===== src/rtl/ro_meas_ctrl_if.sv =====
// rtl/ro_meas_ctrl_if.sv - control/result bundle for the ring-oscillator measurement controller
interface ro_meas_ctrl_if #(
  parameter int NSEL   = 4,
  parameter int CNT_W  = 16,
  parameter int GATE_W = 16,
  parameter int SEL_W  = (NSEL > 1) ? $clog2(NSEL) : 1
);
  logic              START;
  logic [SEL_W-1:0]  SEL;
  logic [GATE_W-1:0] GATE;
  logic [NSEL-1:0]   RO_IN;
  logic [NSEL-1:0]   RO_EN;
  logic              BUSY;
  logic              DONE;
  logic [CNT_W-1:0]  COUNT;
  logic              OVF;

  modport master (
    output START, SEL, GATE, RO_IN,
    input  RO_EN, BUSY, DONE, COUNT, OVF
  );

  modport slave (
    input  START, SEL, GATE, RO_IN,
    output RO_EN, BUSY, DONE, COUNT, OVF
  );
endinterface


===== src/rtl/ro_meas_ctrl.sv =====
// rtl/ro_meas_ctrl.sv - gated edge counter for a selectable ring oscillator
module ro_meas_ctrl #(
  parameter int NSEL       = 4,
  parameter int CNT_W      = 16,
  parameter int GATE_W     = 16,
  parameter int SETTLE_CYC = 8
) (
  input logic            CLK,
  input logic            RST,
  ro_meas_ctrl_if.slave  bus
);
  localparam int SEL_W  = (NSEL > 1) ? $clog2(NSEL) : 1;
  localparam int SET_W  = $clog2(SETTLE_CYC + 1);
  localparam int TMR_W  = (GATE_W > SET_W) ? GATE_W : SET_W;

  typedef enum logic [2:0] {
    S_IDLE,
    S_SETTLE,
    S_MEASURE,
    S_DRAIN,
    S_DONE
  } state_t;

  state_t            state_q, state_d;
  logic [TMR_W-1:0]  timer_q, timer_d;
  logic [SEL_W-1:0]  sel_q, sel_d;
  logic [GATE_W-1:0] gate_q, gate_d;
  logic              sync1_q, sync1_d;
  logic              sync2_q, sync2_d;
  logic              prev_q, prev_d;
  logic [CNT_W-1:0]  count_q, count_d;
  logic              ovf_q, ovf_d;
  logic [NSEL-1:0]   ro_en_q, ro_en_d;
  logic              busy_q, busy_d;
  logic              done_q, done_d;
  logic              rise;

  localparam logic [NSEL-1:0] ONE_HOT_LSB = {{(NSEL-1){1'b0}}, 1'b1};

  // Next-state, edge detection and registered-output computation. The
  // synchronizer follows the latched index, so switching oscillators leaves
  // stale samples in the chain; SETTLE flushes them before MEASURE counts.
  always_comb begin
    state_d = state_q;
    timer_d = timer_q;
    sel_d   = sel_q;
    gate_d  = gate_q;
    count_d = count_q;
    ovf_d   = ovf_q;

    sync1_d = bus.RO_IN[sel_q];
    sync2_d = sync1_q;
    prev_d  = sync2_q;
    rise    = sync2_q & ~prev_q;

    case (state_q)
      S_IDLE: begin
        if (bus.START) begin
          state_d = S_SETTLE;
          sel_d   = bus.SEL;
          gate_d  = bus.GATE;
          timer_d = TMR_W'(SETTLE_CYC - 1);
          count_d = '0;
          ovf_d   = 1'b0;
        end
      end
      S_SETTLE: begin
        if (timer_q == '0) begin
          if (gate_q == '0) begin
            state_d = S_DRAIN;
            timer_d = TMR_W'(1);
          end else begin
            state_d = S_MEASURE;
            timer_d = TMR_W'(gate_q) - TMR_W'(1);
          end
        end else begin
          timer_d = timer_q - TMR_W'(1);
        end
      end
      S_MEASURE: begin
        if (rise) begin
          if (count_q == '1) begin
            ovf_d = 1'b1;
          end else begin
            count_d = count_q + CNT_W'(1);
          end
        end
        if (timer_q == '0) begin
          state_d = S_DRAIN;
          timer_d = TMR_W'(1);
        end else begin
          timer_d = timer_q - TMR_W'(1);
        end
      end
      S_DRAIN: begin
        if (timer_q == '0) begin
          state_d = S_DONE;
        end else begin
          timer_d = timer_q - TMR_W'(1);
        end
      end
      S_DONE: begin
        state_d = S_IDLE;
      end
      default: begin
        state_d = S_IDLE;
      end
    endcase

    // Outputs are decoded from the next state so they line up with it once registered.
    ro_en_d = ((state_d == S_SETTLE) || (state_d == S_MEASURE)) ? (ONE_HOT_LSB << sel_d) : '0;
    busy_d  = (state_d == S_SETTLE) || (state_d == S_MEASURE) || (state_d == S_DRAIN);
    done_d  = (state_d == S_DONE);
  end

  // State and output registers with synchronous reset taking priority over everything.
  always_ff @(posedge CLK) begin
    if (RST) begin
      state_q <= S_IDLE;
      timer_q <= '0;
      sel_q   <= '0;
      gate_q  <= '0;
      sync1_q <= 1'b0;
      sync2_q <= 1'b0;
      prev_q  <= 1'b0;
      count_q <= '0;
      ovf_q   <= 1'b0;
      ro_en_q <= '0;
      busy_q  <= 1'b0;
      done_q  <= 1'b0;
    end else begin
      state_q <= state_d;
      timer_q <= timer_d;
      sel_q   <= sel_d;
      gate_q  <= gate_d;
      sync1_q <= sync1_d;
      sync2_q <= sync2_d;
      prev_q  <= prev_d;
      count_q <= count_d;
      ovf_q   <= ovf_d;
      ro_en_q <= ro_en_d;
      busy_q  <= busy_d;
      done_q  <= done_d;
    end
  end

  assign bus.RO_EN = ro_en_q;
  assign bus.BUSY  = busy_q;
  assign bus.DONE  = done_q;
  assign bus.COUNT = count_q;
  assign bus.OVF   = ovf_q;
endmodule

===== src/flat_wrapper.sv =====
// flat-port wrapper written by rule: the top's interface ports become plain ports
module ro_meas_ctrl_flat 
#(
  parameter int NSEL       = 4,
  parameter int CNT_W      = 16,
  parameter int GATE_W     = 16,
  parameter int SETTLE_CYC = 8
)
  (CLK, RST, bus_START, bus_SEL, bus_GATE, bus_RO_IN, bus_RO_EN, bus_BUSY, bus_DONE, bus_COUNT, bus_OVF);
  ro_meas_ctrl_if #(.NSEL(NSEL), .CNT_W(CNT_W), .GATE_W(GATE_W)) bus_i ();
  input logic CLK;
  input logic RST;
  input wire logic [$bits(bus_i.START)-1:0] bus_START;
  input wire logic [$bits(bus_i.SEL)-1:0] bus_SEL;
  input wire logic [$bits(bus_i.GATE)-1:0] bus_GATE;
  input wire logic [$bits(bus_i.RO_IN)-1:0] bus_RO_IN;
  output wire logic [$bits(bus_i.RO_EN)-1:0] bus_RO_EN;
  output wire logic [$bits(bus_i.BUSY)-1:0] bus_BUSY;
  output wire logic [$bits(bus_i.DONE)-1:0] bus_DONE;
  output wire logic [$bits(bus_i.COUNT)-1:0] bus_COUNT;
  output wire logic [$bits(bus_i.OVF)-1:0] bus_OVF;
  assign bus_i.START = bus_START;
  assign bus_i.SEL = bus_SEL;
  assign bus_i.GATE = bus_GATE;
  assign bus_i.RO_IN = bus_RO_IN;
  assign bus_RO_EN = bus_i.RO_EN;
  assign bus_BUSY = bus_i.BUSY;
  assign bus_DONE = bus_i.DONE;
  assign bus_COUNT = bus_i.COUNT;
  assign bus_OVF = bus_i.OVF;
  ro_meas_ctrl #(.NSEL(NSEL), .CNT_W(CNT_W), .GATE_W(GATE_W), .SETTLE_CYC(SETTLE_CYC)) u_core (.CLK(CLK), .RST(RST), .bus(bus_i));
endmodule

===== config.mk =====
export PLATFORM = ihp-sg13g2
export DESIGN_NAME = ro_meas_ctrl_flat
export DESIGN_NICKNAME = d
export VERILOG_FILES = /design/src/rtl/ro_meas_ctrl_if.sv /design/src/rtl/ro_meas_ctrl.sv /design/src/flat_wrapper.sv
export SDC_FILE = /design/constraint.sdc
export NUM_CORES = 1
export LEC_CHECK = 0
export ABC_AREA = 1
export BUFFER_PORTS_ARGS = -buffer_cell sg13g2_buf_4
export CORE_MARGIN = 22
export CORE_UTILIZATION = 45
export CTS_BUF_LIST = sg13g2_buf_8
export CTS_CLUSTER_DIAMETER = 30
export DETAILED_ROUTE_END_ITERATION = 6
export GPL_TIMING_DRIVEN = 0
export MAX_ROUTING_LAYER = Metal4
export PLACE_DENSITY_LB_ADDON = 0.05
export RECOVER_POWER = 100
export SETUP_SLACK_MARGIN = 0.1
export SLEW_MARGIN = 5
export SYNTH_ARGS = -nofsm -noshare
export SYNTH_HDL_FRONTEND = slang
export SYNTH_SLANG_ARGS = --single-unit
export TNS_END_PERCENT = 10

===== constraint.sdc =====
create_clock -name CLK -period 2 [get_ports CLK]
set_input_delay 0 -clock CLK [delete_from_list [all_inputs] [get_ports CLK]]
set_output_delay 0 -clock CLK [all_outputs]
set_load 0.02 [all_outputs]

### After elaboration in Yosys (flattened, before gate mapping)

Cells that the tools add are included.
Widths: inputs -> output; s select.

| word-level totals | value |
|---|---|
| logic and storage cells | 69 |
| input port bits | 25 |
| register bits after elaboration | 63 |
| output and inout port bits | 23 |

| operators by class | value |
|---|---|
| reductions and logical operators | 12 |
| mux-type cells | 24 |
| order comparisons | 1 |
| equal/unequal tests | 13 |
| $add $sub $neg | 3 |
| bitwise gates (word level) | 3 |
| shift operators | 1 |

Operators by type and width:

| operator | number |
|---|---|
| $mux 16 | 8 |
| $pmux 16 s4 | 1 |
| $logic_not 16->1 | 2 |
| $pmux 16 s2 | 1 |
| $sub 16x1->16 const B | 2 |
| $add 16x1->16 const B | 1 |
| $eq 16x16->1 const B | 1 |
| $eq 3x2->1 const B | 4 |
| $mux 3 | 4 |
| $pmux 3 s4 | 1 |
| $reduce_and 4->1 | 2 |
| $eq 3x1->1 const B | 2 |
| $ne 2x2->1 const B | 3 |
| $mux 1 | 5 |
| $mux 2 | 2 |
| $ne 2x1->1 const B | 2 |
| $reduce_bool 4->1 | 1 |
| $shl 1x2->4 const A | 1 |
| $eq 3x3->1 const B | 1 |
| $logic_not 3->1 | 1 |
| $lt 2x3->1 const B | 1 |
| $reduce_and 3->1 | 1 |
| $bmux 1 s2 | 1 |
| $logic_or 1x1->1 | 2 |
| other kinds (6) | 7 |

### Depth between registers and ports, before layout

Gate-level depths: netlist (run 1).

| depth | value |
|---|---|
| depth in word-level cells | 8 |
| depth in mapped cells | 20 |
| mapped depth without buffers | 19 |

### Worst setup path after synthesis (run 1)

No wires, ideal clock.

| timing path | value |
|---|---|
| path type | register to register |
| from | register u_core.count_q[1] (netlist: u_core.bus.COUNT[1]) |
| to | register u_core.count_q[14] (netlist: u_core.bus.COUNT[14]) |
| clock period less this slack | 1981 ps |
| data required time | 1880 ps |
| path slack | 19 ps |
| stages on the path, launching flop included | 21 |
| library setup time | 120 ps |
| arrival time | 1861 ps |
| buffers on the path | 1 |
| path through | dfrbpq_1 nand3_1 nor2_2 nand2_1 nor2_1 nand2_2 nor2_1 nand2_1 nor2_1 nand2_2 nor2_1 nand2_1 nor2b_1 nand2_1 nor2_1 nand2_1 nand2_2 inv_2 buf_4 a21oi_1 nor2_1 |

| on the way | value |
|---|---|
| word-level cells in the longest chain between the ends | 4 |
| elaborated cells on any way between the ends | 7 |
| those cells by class | 1 x add/sub; 2 x eq/ne; 3 x mux; 1 x reduce/logical |

RTL lines:

| element | RTL line | source |
|---|---|---|
| start: declaration | ro_meas_ctrl.sv:31 | `logic [CNT_W-1:0] count_q, count_d;` |
| start signal: assignment | ro_meas_ctrl.sv:139 | `count_q <= count_d;` |
| $add 16x1->16 | ro_meas_ctrl.sv:85 | `count_d = count_q + CNT_W'(1);` |
| $mux 16 | ro_meas_ctrl.sv:82 | `if (count_q == '1) begin` |
| $mux 16 | ro_meas_ctrl.sv:81 | `if (rise) begin` |
| $pmux 16 s2 | ro_meas_ctrl.sv:56 | `case (state_q)` |

Several ways; a longest one is shown, not always the timed one. The select of a mux whose other input is x is not followed.
A chain may end at the register's enable or synchronous reset.

### Worst setup path in the final report (run 1)

| timing path | value |
|---|---|
| from | register u_core.count_q[0] (netlist: u_core.bus.COUNT[0]) |
| to | register u_core.count_q[3] (netlist: u_core.bus.COUNT[3]) |

Same word-level chain as after synthesis.

==> results.json, run 1 <==
{
  "max_stage_delay_ns": 0.19,
  "htreeDepth": 4,
  "ys_top_cells_by_count": "a21oi_1 (65), dfrbpq_1 (62), inv_1 (55)",
  "fin_crit_sh": 1.19,
  "drv_cap": 0,
  "cts_root_buf": "buf_8",
  "cts_buffer_depth": 2,
  "cts_tree": "done",
  "worst_pin_slew_ns": 0.253,
  "wl_metal3_um": 5360,
  "nNetsFinal": 690,
  "grt_max_degree": 17,
  "yosysMostFrequentCell": "a21oi_1",
  "clock-sinks": 62,
  "cts_buffers": 17,
  "coreArea_um2": 13200,
  "dr.pass1.iters": 4,
  "hold_class": "in -> reg",
  "taps": 0,
  "criticalPathCategory": "reg -> reg",
  "avgSynthCellArea_um2": 14.9,
  "die_area_um2": 25800,
  "die_h_um": 161,
  "placed_cell_area_um2": 7390,
  "synth_flop_cell": "dfrbpq_1",
  "globalplace.congestion": 0.610,
  "slew_violations": 0,
  "tns_ns": -4.00,
  "drcViolationCount": 0,
  "ys_ff_latch": 62,
  "fill_cells": 682,
  "seqCellArea_um2": 3050,
  "synth_top_cell_area_share": 0.496,
  "synth.distinct_cells": 27,
  "syn_area_um2": 6130,
  "hold_ws_ns": 0.0487,
  "antenna_found_initial": 0,
  "fin_area_um2": 8970,
  "rsz0062_at_grt": "yes",
  "hpwl_um": 9340,
  "port_buffers": 46,
  "yosysSeqAreaShare": 0.496,
  "status": "finished with violations",
  "setup_slack_ns": -0.382,
  "fmax_mhz": 420,
  "endpoint_kind": "flip-flop",
  "drt-metal2-wl_um": 8680,
  "cp_max_fo": 2,
  "cpMaxStageDelayCell": "dfrbpq_2",
  "yosysTopAreaCell": "dfrbpq_1",
  "startpoint_type": "flip-flop",
  "p_leak_nw": 318,
  "first_iter_violations": 255,
  "ir_worst_vdd_mv": 5.96,
  "gr-total-overflow": 0,
  "crit_required_ns": 2.09,
  "hold_viol": 0,
  "finalCriticalPeriod_ns": 2.38,
  "cts.clk_slew.worst_paths_ns": 0.03,
  "drtAntennaViolNets": 0,
  "num_vias": 3562,
  "dp_slack_ns": -0.575,
  "pin_count": 48,
  "viasPerCell": 5.25,
  "track_usage": 0.108,
  "diodes": 0,
  "post-place-cells": 538,
  "grt_pass1_wl_um": 22800,
  "die_x_um": 161,
  "grt_pass1_vias": 3562,
  "fin_worst_skew_ns": 0.00389,
  "initial_core_util": 0.465,
  "power_mw": 3.59,
  "crit_arrival_ns": 2.47,
  "power_density_nw_per_um2": 401,
  "clk_latency_ns": 0.22,
  "slew_headroom": 0.899,
  "violations": "fanout limit, setup timing",
  "synthToLayoutAreaGrowth_pct": 46.4,
  "yosys-top-cells-area": "dfrbpq_1 (50%), a21oi_1 (9.6%), o21ai_1 (6.7%)",
  "setup_viol": 22,
  "num_rows": 30,
  "drive_gt1_frac": 0.167,
  "path_common_cell": "buf_1",
  "syn_inst": 412,
  "multi_input_area_um2": 2660,
  "synth_warnings": 1,
  "dr_wl_metal4_um": 692,
  "wire_per_inst_um": 21.7,
  "post-route-util": 0.681,
  "wl_um": 14700,
  "drv_fanout": 1,
  "finalNonFillerCells": 678
}
==> critical path, delay by kind of cell (launching register included) <==
| family | cells | cell delay [ns] |
|---|---|---|
| buffers and inverters | 26 | 1.85 |
| DFF | 1 | 0.19 |
| and+or+nand+nor | 3 | 0.20 |
| AOI/OAI and AO/OA | 1 | 0.05 |
==> kinds of logic after synthesis <==
family,Yosys count,synth area share
AND/OR/NAND/NOR,134,0.190
buffers and inverters,73,0.0818
flip-flops,62,0.496
AO/OA/AOI/OAI,125,0.191
XOR/XNOR,17,0.0403
other,1,0.00118
==> sequential cells by signal, indices dropped and copies added, names as in the netlist <==
signal / flops
u_core.bus.COUNT: 16
u_core.gate_q: 16
u_core.timer_q: 16
u_core.bus.RO_EN: 4
u_core.sel_q: 2
u_core.state_q: 2
u_core.bus.BUSY: 1
u_core.bus.DONE: 1
u_core.bus.OVF: 1
u_core.prev_d: 1
u_core.prev_q: 1
u_core.sync1_q: 1
==> cell type report <==
| class | instances | area share |
|---|---|---|
| multi-input cells | 276 | 0.297 |
| clock inverters | 15 | 0.00910 |
| repair buffers | 173 | 0.201 |
| tie cells | 62 | 0.0502 |
| flip-flops and latches | 62 | 0.340 |
| clock buffers | 17 | 0.0447 |
| plain buffers | 16 | 0.0218 |
| inverters | 57 | 0.0362 |
==> final timing paths <==
path                                         start                          endpoint  slack, ns  depth (start not counted)
setup / recovery  u_core.bus.COUNT[0]$_SDFFE_PP0P_  u_core.bus.COUNT[3]$_SDFFE_PP0P_      -0.38                         30
hold / removal                        bus_RO_IN[1]         u_core.sync1_q$_SDFF_PP0_       0.05                          4
setup reg to reg  u_core.bus.COUNT[0]$_SDFFE_PP0P_  u_core.bus.COUNT[3]$_SDFFE_PP0P_      -0.38                         30
hold reg to reg          u_core.sync1_q$_SDFF_PP0_          u_core.prev_d$_SDFF_PP0_       0.26                          1
==> placed cells by master (no fill, tap or decap), types with 19 or more instances in the layout <==
master    netlist  final
buf_1          10    121
inv_1          55     68
a21oi_1        65     64
tiehi           1     62
dfrbpq_1       62     55
o21ai_1        45     45
buf_8           3     30
nor2_1         35     29
buf_4           3     27
nand2_1        29     19
==> per-layer routing <==
layer / share of wire / vias to the layer above / global-route usage
Metal2: 0.59 / 1569 / 0.220
Metal1: - / 1883 / -
Metal3: 0.36 / 110 / 0.101
Metal5: 0 / - / -
Metal4: 0.047 / 0 / 0.00547
==> where the power goes <==
group,switching (mW),internal [mW]
Clock,0.394,0.640
Sequential,0.0482,1.82
Combinational,0.359,0.329
==> what timing repair did <==
item                                    CTS  global route
endpoints found under the setup margin   39            38
setup buffers                            79            11
endpoints found under the hold margin    18             0
gates resized for setup                  37            31
hold buffers                             18             0
pin swaps                                22            23
(Power assumes the default switching activity.)
==> run 2: changes to the inputs <==
Settings changed: ABC_AREA 1 to not set.
==> run 2 against run 1 <==
  * The run ends with fanout limit unresolved
  * Worst setup slack improved by 0.56 ns
  * Clock-buffer cell count unchanged
  * Cell count decreased by 9.0%
  * Register-to-register slack improved by 0.56 ns
  * Synthesized cell count increased by 10%
  * Clock skew about the same
  * Flip-flop and latch count unchanged
  * Sequential share of layout area increased by 1.6 points
  * Power increased by 28%
==> results.json, run 2 <==
{
  "clk_latency_ns": 0.23,
  "startpoint_type": "flip-flop",
  "switching_share": 0.302,
  "synth_warnings": 1,
  "drv_cap": 0,
  "post-route-util": 0.578,
  "viasPerCell": 5.71,
  "diodes": 0,
  "antenna_found_initial": 0,
  "hold_viol": 0,
  "rsz0062_at_grt": "yes",
  "gr-total-overflow": 0,
  "p_seq_frac": 0.452,
  "first_iter_violations": 162,
  "setup_viol": 0,
  "setup_slack_ns": 0.183,
  "reg2reg_slack_ns": 0.18,
  "wl_metal3_um": 6500,
  "violations": "fanout limit",
  "grt_pass1_vias": 3581,
  "cts_root_buf": "buf_8",
  "grt_pass1_wl_um": 22500,
  "pin_count": 48,
  "fill_cells": 844,
  "crit_arrival_ns": 1.92,
  "nNetsFinal": 642,
  "syn_inst": 453,
  "htreeDepth": 4,
  "worst_pin_slew_ns": 0.366,
  "r2r_end": "u_core.timer_q[10]$_SDFFE_PP0P_",
  "cp_num_buf_inv": 5,
  "seqCellArea_um2": 3040,
  "tns_ns": 0,
  "globalplace.congestion": 0.643,
  "dp_slack_ns": 0.0331,
  "drcViolationCount": 0,
  "dr_wl_metal4_um": 354,
  "crit_cells": 11,
  "power_density_nw_per_um2": 541,
  "ys_top_cells_by_count": "a21oi_1 (62), dfrbpq_1 (62), nand2_1 (52)",
  "num_rows": 32,
  "cpMaxStageDelayCell": "nor4_2",
  "slew_headroom": 0.854,
  "whs_path_depth": 4,
  "wl_um": 14000,
  "combPwrFrac": 0.338,
  "fin_crit_sh": 0.909,
  "finalCriticalPeriod_ns": 1.82,
  "power.switching_mw": 1.39,
  "synth_flop_cell": "dfrbpq_1",
  "drtAntennaViolNets": 0,
  "synthToLayoutAreaGrowth_pct": 26.8,
  "initial_core_util": 0.456,
  "internal_power_mw": 3.22,
  "num_vias": 3525,
  "hp-start": "bus_START",
  "endpoint_kind": "flip-flop",
  "placed_cell_area_um2": 7970,
  "taps": 0,
  "criticalPathCategory": "reg -> reg",
  "die_h_um": 166,
  "cts_buffers": 17,
  "crit_chain": "buf_8, nor4_2, and4_1, buf_1, buf_1, a21oi_2, nand3b_1, buf_4, buf_1, nor2_1, or3_1",
  "drive_gt1_frac": 0.0810,
  "layout_common_cells": "buf_1 (72), dfrbpq_1 (62), tiehi (62), a21oi_1 (61), nand2_1 (52)",
  "crit_required_ns": 2.11,
  "finalNonFillerCells": 617,
  "yosysSeqAreaShare": 0.451,
  "grt_max_degree": 17,
  "fin_worst_skew_ns": 0.00409,
  "avgSynthCellArea_um2": 14.9,
  "p_leak_nw": 425,
  "hold_class": "in -> reg",
  "path_common_cell": "buf_1",
  "clock-sinks": 62,
  "die_x_um": 166,
  "r2r_start": "u_core.timer_q[0]$_SDFFE_PP0P_",
  "clockPowerShare": 0.210,
  "dr.pass1.iters": 4,
  "max_stage_delay_ns": 0.23,
  "cts_buffer_depth": 2,
  "r2r_cells": 11,
  "wire_per_inst_um": 22.6,
  "drv_fanout": 1,
  "yosys-top-cells-area": "dfrbpq_1 (45%), a21oi_1 (8.4%), nand2_1 (5.6%)",
  "ys_ff_latch": 62,
  "post-place-cells": 578,
  "cts.clk_slew.worst_paths_ns": 0.03,
  "hpwl_um": 11000,
  "crit_family": "simple AND/OR/NAND/NOR gates",
  "die_area_um2": 27600,
  "final_common_cell": "buf_1",
  "hold_end": "u_core.state_q[0]$_SDFF_PP0_",
  "syn_area_um2": 6730,
  "slew_violations": 0,
  "ir_worst_vdd_mv": 11.1,
  "synth_top_cell_area_share": 0.451,
  "hold_ws_ns": 0.0819,
  "fin_area_um2": 8530,
  "coreArea_um2": 14700,
  "fmax_mhz": 550,
  "drt-metal2-wl_um": 7110,
  "port_buffers": 46,
  "cts_tree": "done",
  "yosysTopAreaCell": "dfrbpq_1",
  "status": "finished with violations",
  "multi_input_area_um2": 3380,
  "cp_max_fo": 8,
  "power_mw": 4.61,
  "track_usage": 0.0980,
  "synth.distinct_cells": 33
}
[run 2: worst max path at each step]
stage	slack [ns]	end	from
4_1_cts	0.13	u_core.timer_q[10]$_SDFFE_PP0P_	u_core.timer_q[7]$_SDFFE_PP0P_
6_report	0.18	u_core.timer_q[10]$_SDFFE_PP0P_	u_core.timer_q[0]$_SDFFE_PP0P_
3_3_place_gp	0.21	u_core.timer_q[9]$_SDFFE_PP0P_	u_core.timer_q[0]$_SDFFE_PP0P_
3_5_place_dp	0.03	u_core.timer_q[10]$_SDFFE_PP0P_	u_core.timer_q[0]$_SDFFE_PP0P_
2_1_floorplan	0.56	u_core.timer_q[5]$_SDFFE_PP0P_	u_core.timer_q[0]$_SDFFE_PP0P_
5_1_grt	0.07	u_core.timer_q[11]$_SDFFE_PP0P_	u_core.timer_q[0]$_SDFFE_PP0P_
[run 2: layer usage]
metal / global-route usage / up-vias / share of wire
Metal5: - / - / 0
Metal1: - / 1911 / -
Metal3: 0.116 / 71 / 0.47
Metal4: 0.00130 / 0 / 0.025
Metal2: 0.172 / 1543 / 0.51
[run 2: timing repair]
action,in CTS,in global routing
setup buffers,2,0
gates resized for setup,1,1
endpoints found under the hold margin,21,0
hold buffers,18,0
setup endpoints to repair,4,4
pin swaps,1,1
[run 2: layout make-up]
type / instances / share of cell area
clock buffers: 17 / 0.0470
clock inverters: 2 / 0.00128
multi-input cells: 349 / 0.396
repair buffers: 84 / 0.110
flip-flops and latches: 62 / 0.356
tie cells: 62 / 0.0528
plain buffers: 32 / 0.0309
inverters: 9 / 0.00574
[run 2: worst min-delay path: cells and delay by family]
kind / cells / cell delay, ns
muxes: 1 / 0.11
and+or+nand+nor: 1 / 0.04
AOI/OAI and AO/OA: 1 / 0.05
buffers and inverters: 1 / 0.07
[run 2: power by group through the flow]
| stage | clock [mW] | sequential (mW) | combinational [mW] |
|---|---|---|---|
| finish | 0.970 | 2.09 | 1.56 |
| global route | 1.04 | 2.10 | 1.72 |
| CTS | 0.992 | 2.09 | 1.57 |
| detailed placement | 0 | 2.10 | 1.53 |
| global placement | 0 | 2.10 | 1.46 |
| floorplan | 0 | 2.08 | 1.12 |
[run 2: cells by family (layout without fill, tap and decap cells)]
family          count (synthesis)  count (layout)  synth area share
compound gates                117             117             0.167
xor+xnor                        9               9            0.0194
buf+inv                        41             144            0.0480
flops                          62              62             0.451
mux                             5               5            0.0165
other cells                     1              62           0.00108
simple gates                  218             218             0.297
==> run 3: changes to the inputs <==
Settings changed: CELL_PAD_IN_SITES_DETAIL_PLACEMENT set to 2, CELL_PAD_IN_SITES_GLOBAL_PLACEMENT set to 2, CORE_UTILIZATION 45 to 35.
==> run 3 against run 2 <==
  * The flow still finishes with violations (fanout limit)
  * Critical path depth fell by 2
  * First-iteration DRC count fell by 39%
  * Sequential power barely moved
  * Global-route usage rose by 0.53 points
  * Cell area rose by 0.49%
  * Combinational power rose by 7%
  * Worst setup slack got worse by 0.018 ns
  * Clock-buffer cell count did not move
  * Largest cell class unchanged
  * Wire length rose by 26%
  * Via count rose by 2.5%
  * Sequential share of layout area fell by 0.17 points
==> results.json, run 3 (synthesized netlist as in run 2, its figures left out) <==
{
  "endpoint_kind": "flip-flop",
  "cts.clk_slew.worst_paths_ns": 0.03,
  "num_rows": 36,
  "first_iter_violations": 99,
  "drtAntennaViolNets": 0,
  "diodes": 0,
  "initial_core_util": 0.358,
  "cpMaxStageDelayCell": "a21oi_1",
  "pin_count": 48,
  "post-route-util": 0.456,
  "num_vias": 3612,
  "synthToLayoutAreaGrowth_pct": 27.4,
  "fin_worst_skew_ns": 0.00276,
  "crit_required_ns": 2.11,
  "rsz0062_at_grt": "yes",
  "gr-total-overflow": 0,
  "drv_fanout": 1,
  "nNetsFinal": 648,
  "wl_um": 17600,
  "die_h_um": 183,
  "startpoint_type": "flip-flop",
  "viasPerCell": 5.80,
  "drive_gt1_frac": 0.0835,
  "violations": "fanout limit",
  "crit_arrival_ns": 1.95,
  "fmax_mhz": 545,
  "dr.pass1.iters": 4,
  "clock-sinks": 62,
  "max_stage_delay_ns": 0.31,
  "clk_latency_ns": 0.23,
  "layout_common_cells": "buf_1 (75), a21oi_1 (63), dfrbpq_1 (62), tiehi (62), nand2_1 (52)",
  "taps": 0,
  "crit_chain": "buf_8, nor4_2, and4_1, buf_2, buf_1, a21oi_1, nor2_2, mux2_1, or3_1",
  "p_leak_nw": 666,
  "fin_crit_sh": 0.918,
  "die_x_um": 183,
  "grt_max_degree": 17,
  "hold_class": "in -> reg",
  "slew_headroom": 0.824,
  "htreeDepth": 4,
  "setup_viol": 0,
  "drcViolationCount": 0,
  "grt_pass1_wl_um": 27900,
  "cts_buffer_depth": 2,
  "finalCriticalPeriod_ns": 1.84,
  "wire_per_inst_um": 28.3,
  "grt_pass1_vias": 4078,
  "finalNonFillerCells": 623,
  "track_usage": 0.103,
  "die_area_um2": 33400,
  "cts_tree": "done",
  "ir_worst_vdd_mv": 6.58,
  "slew_violations": 0,
  "cts_buffers": 17,
  "criticalPathCategory": "reg -> reg",
  "cts_root_buf": "buf_8",
  "hpwl_um": 13700,
  "status": "finished with violations",
  "cp_max_fo": 8,
  "drv_cap": 0,
  "final_common_cell": "buf_1",
  "worst_pin_slew_ns": 0.442,
  "post-place-cells": 578,
  "power_density_nw_per_um2": 556,
  "globalplace.congestion": 0.628,
  "coreArea_um2": 18800,
  "hold_viol": 0,
  "antenna_found_initial": 0,
  "port_buffers": 46
}
-- run 3: cell count changes in the layout (fill, tap and decap cells not counted) --
cell | before | now
a21oi_1 | 61 | 63
a21oi_2 | 2 | 0
buf_1 | 72 | 75
buf_2 | 0 | 3
nor2_1 | 40 | 39
nor2_2 | 0 | 1
-- run 3: layer usage --
metal   wire (um)  global-route usage  part of all wire  vias to the layer above
Metal4        185                   0             0.011                        0
Metal5          0                   -                 0                        -
Metal2       9550               0.185              0.54                     1652
Metal3       7870               0.120              0.45                       34
Metal1          -                   -                 -                     1926
-- run 3: layout make-up --
| class | count | area [um2] |
|---|---|---|
| Fill cell | 1264 | 10200 |
| Multi-Input combinational cell | 349 | 3370 |
| Sequential cell | 62 | 3040 |
| Timing Repair Buffer | 90 | 985 |
| Tie cell | 62 | 450 |
| Clock buffer | 17 | 401 |
| Buffer | 32 | 267 |
| Inverter | 9 | 49.0 |
| Clock inverter | 2 | 10.9 |
-- run 3: report_power, final --
group	switching [mW]	internal, mW	total, mW
Sequential	0.130	1.97	2.10
Clock	0.378	0.620	0.999
Combinational	1.01	0.657	1.67
-- run 3: critical path: cells and delay by family (launching register included) --
kind / cells / cell delay (ns)
and+or+nand+nor: 4 / 0.78
DFF: 1 / 0.18
muxes: 1 / 0.14
buffers and inverters: 3 / 0.31
AOI/OAI and AO/OA: 1 / 0.31
-- run 3: metrics by stage --
step	TNS, ns	power (mW)	instance area [um2]	worst slack, ns	hold slack, ns
after floorplan	0	3.20	7170	0.556	0.106
after global placement	0	3.62	7840	0.0726	0.170
after detailed placement	-0.321	3.72	7970	-0.102	0.178
after CTS	0	4.79	8710	0.108	0.0678
after global routing	0	5.05	8570	0.0396	0.0652
final	0	4.77	8570	0.164	0.0816
-- run 3: final timing paths --
| check | slack (ns) | cells past startpoint | to | from |
|---|---|---|---|---|
| setup / recovery | 0.16 | 9 | u_core.timer_q[10]$_SDFFE_PP0P_ | u_core.timer_q[0]$_SDFFE_PP0P_ |
| setup reg to reg | 0.16 | 9 | u_core.timer_q[10]$_SDFFE_PP0P_ | u_core.timer_q[0]$_SDFFE_PP0P_ |
| hold / removal | 0.08 | 4 | u_core.state_q[0]$_SDFF_PP0_ | bus_START |
| hold reg to reg | 0.27 | 1 | u_core.prev_d$_SDFF_PP0_ | u_core.sync1_q$_SDFF_PP0_ |
-- run 3: what timing repair did --
action,in CTS,in global routing
gates resized for setup,2,2
pin swaps,2,2
endpoints found under the hold margin,21,0
hold buffers,18,0
setup buffers,2,6
endpoints found under the setup margin,8,11
gates cloned,0,0
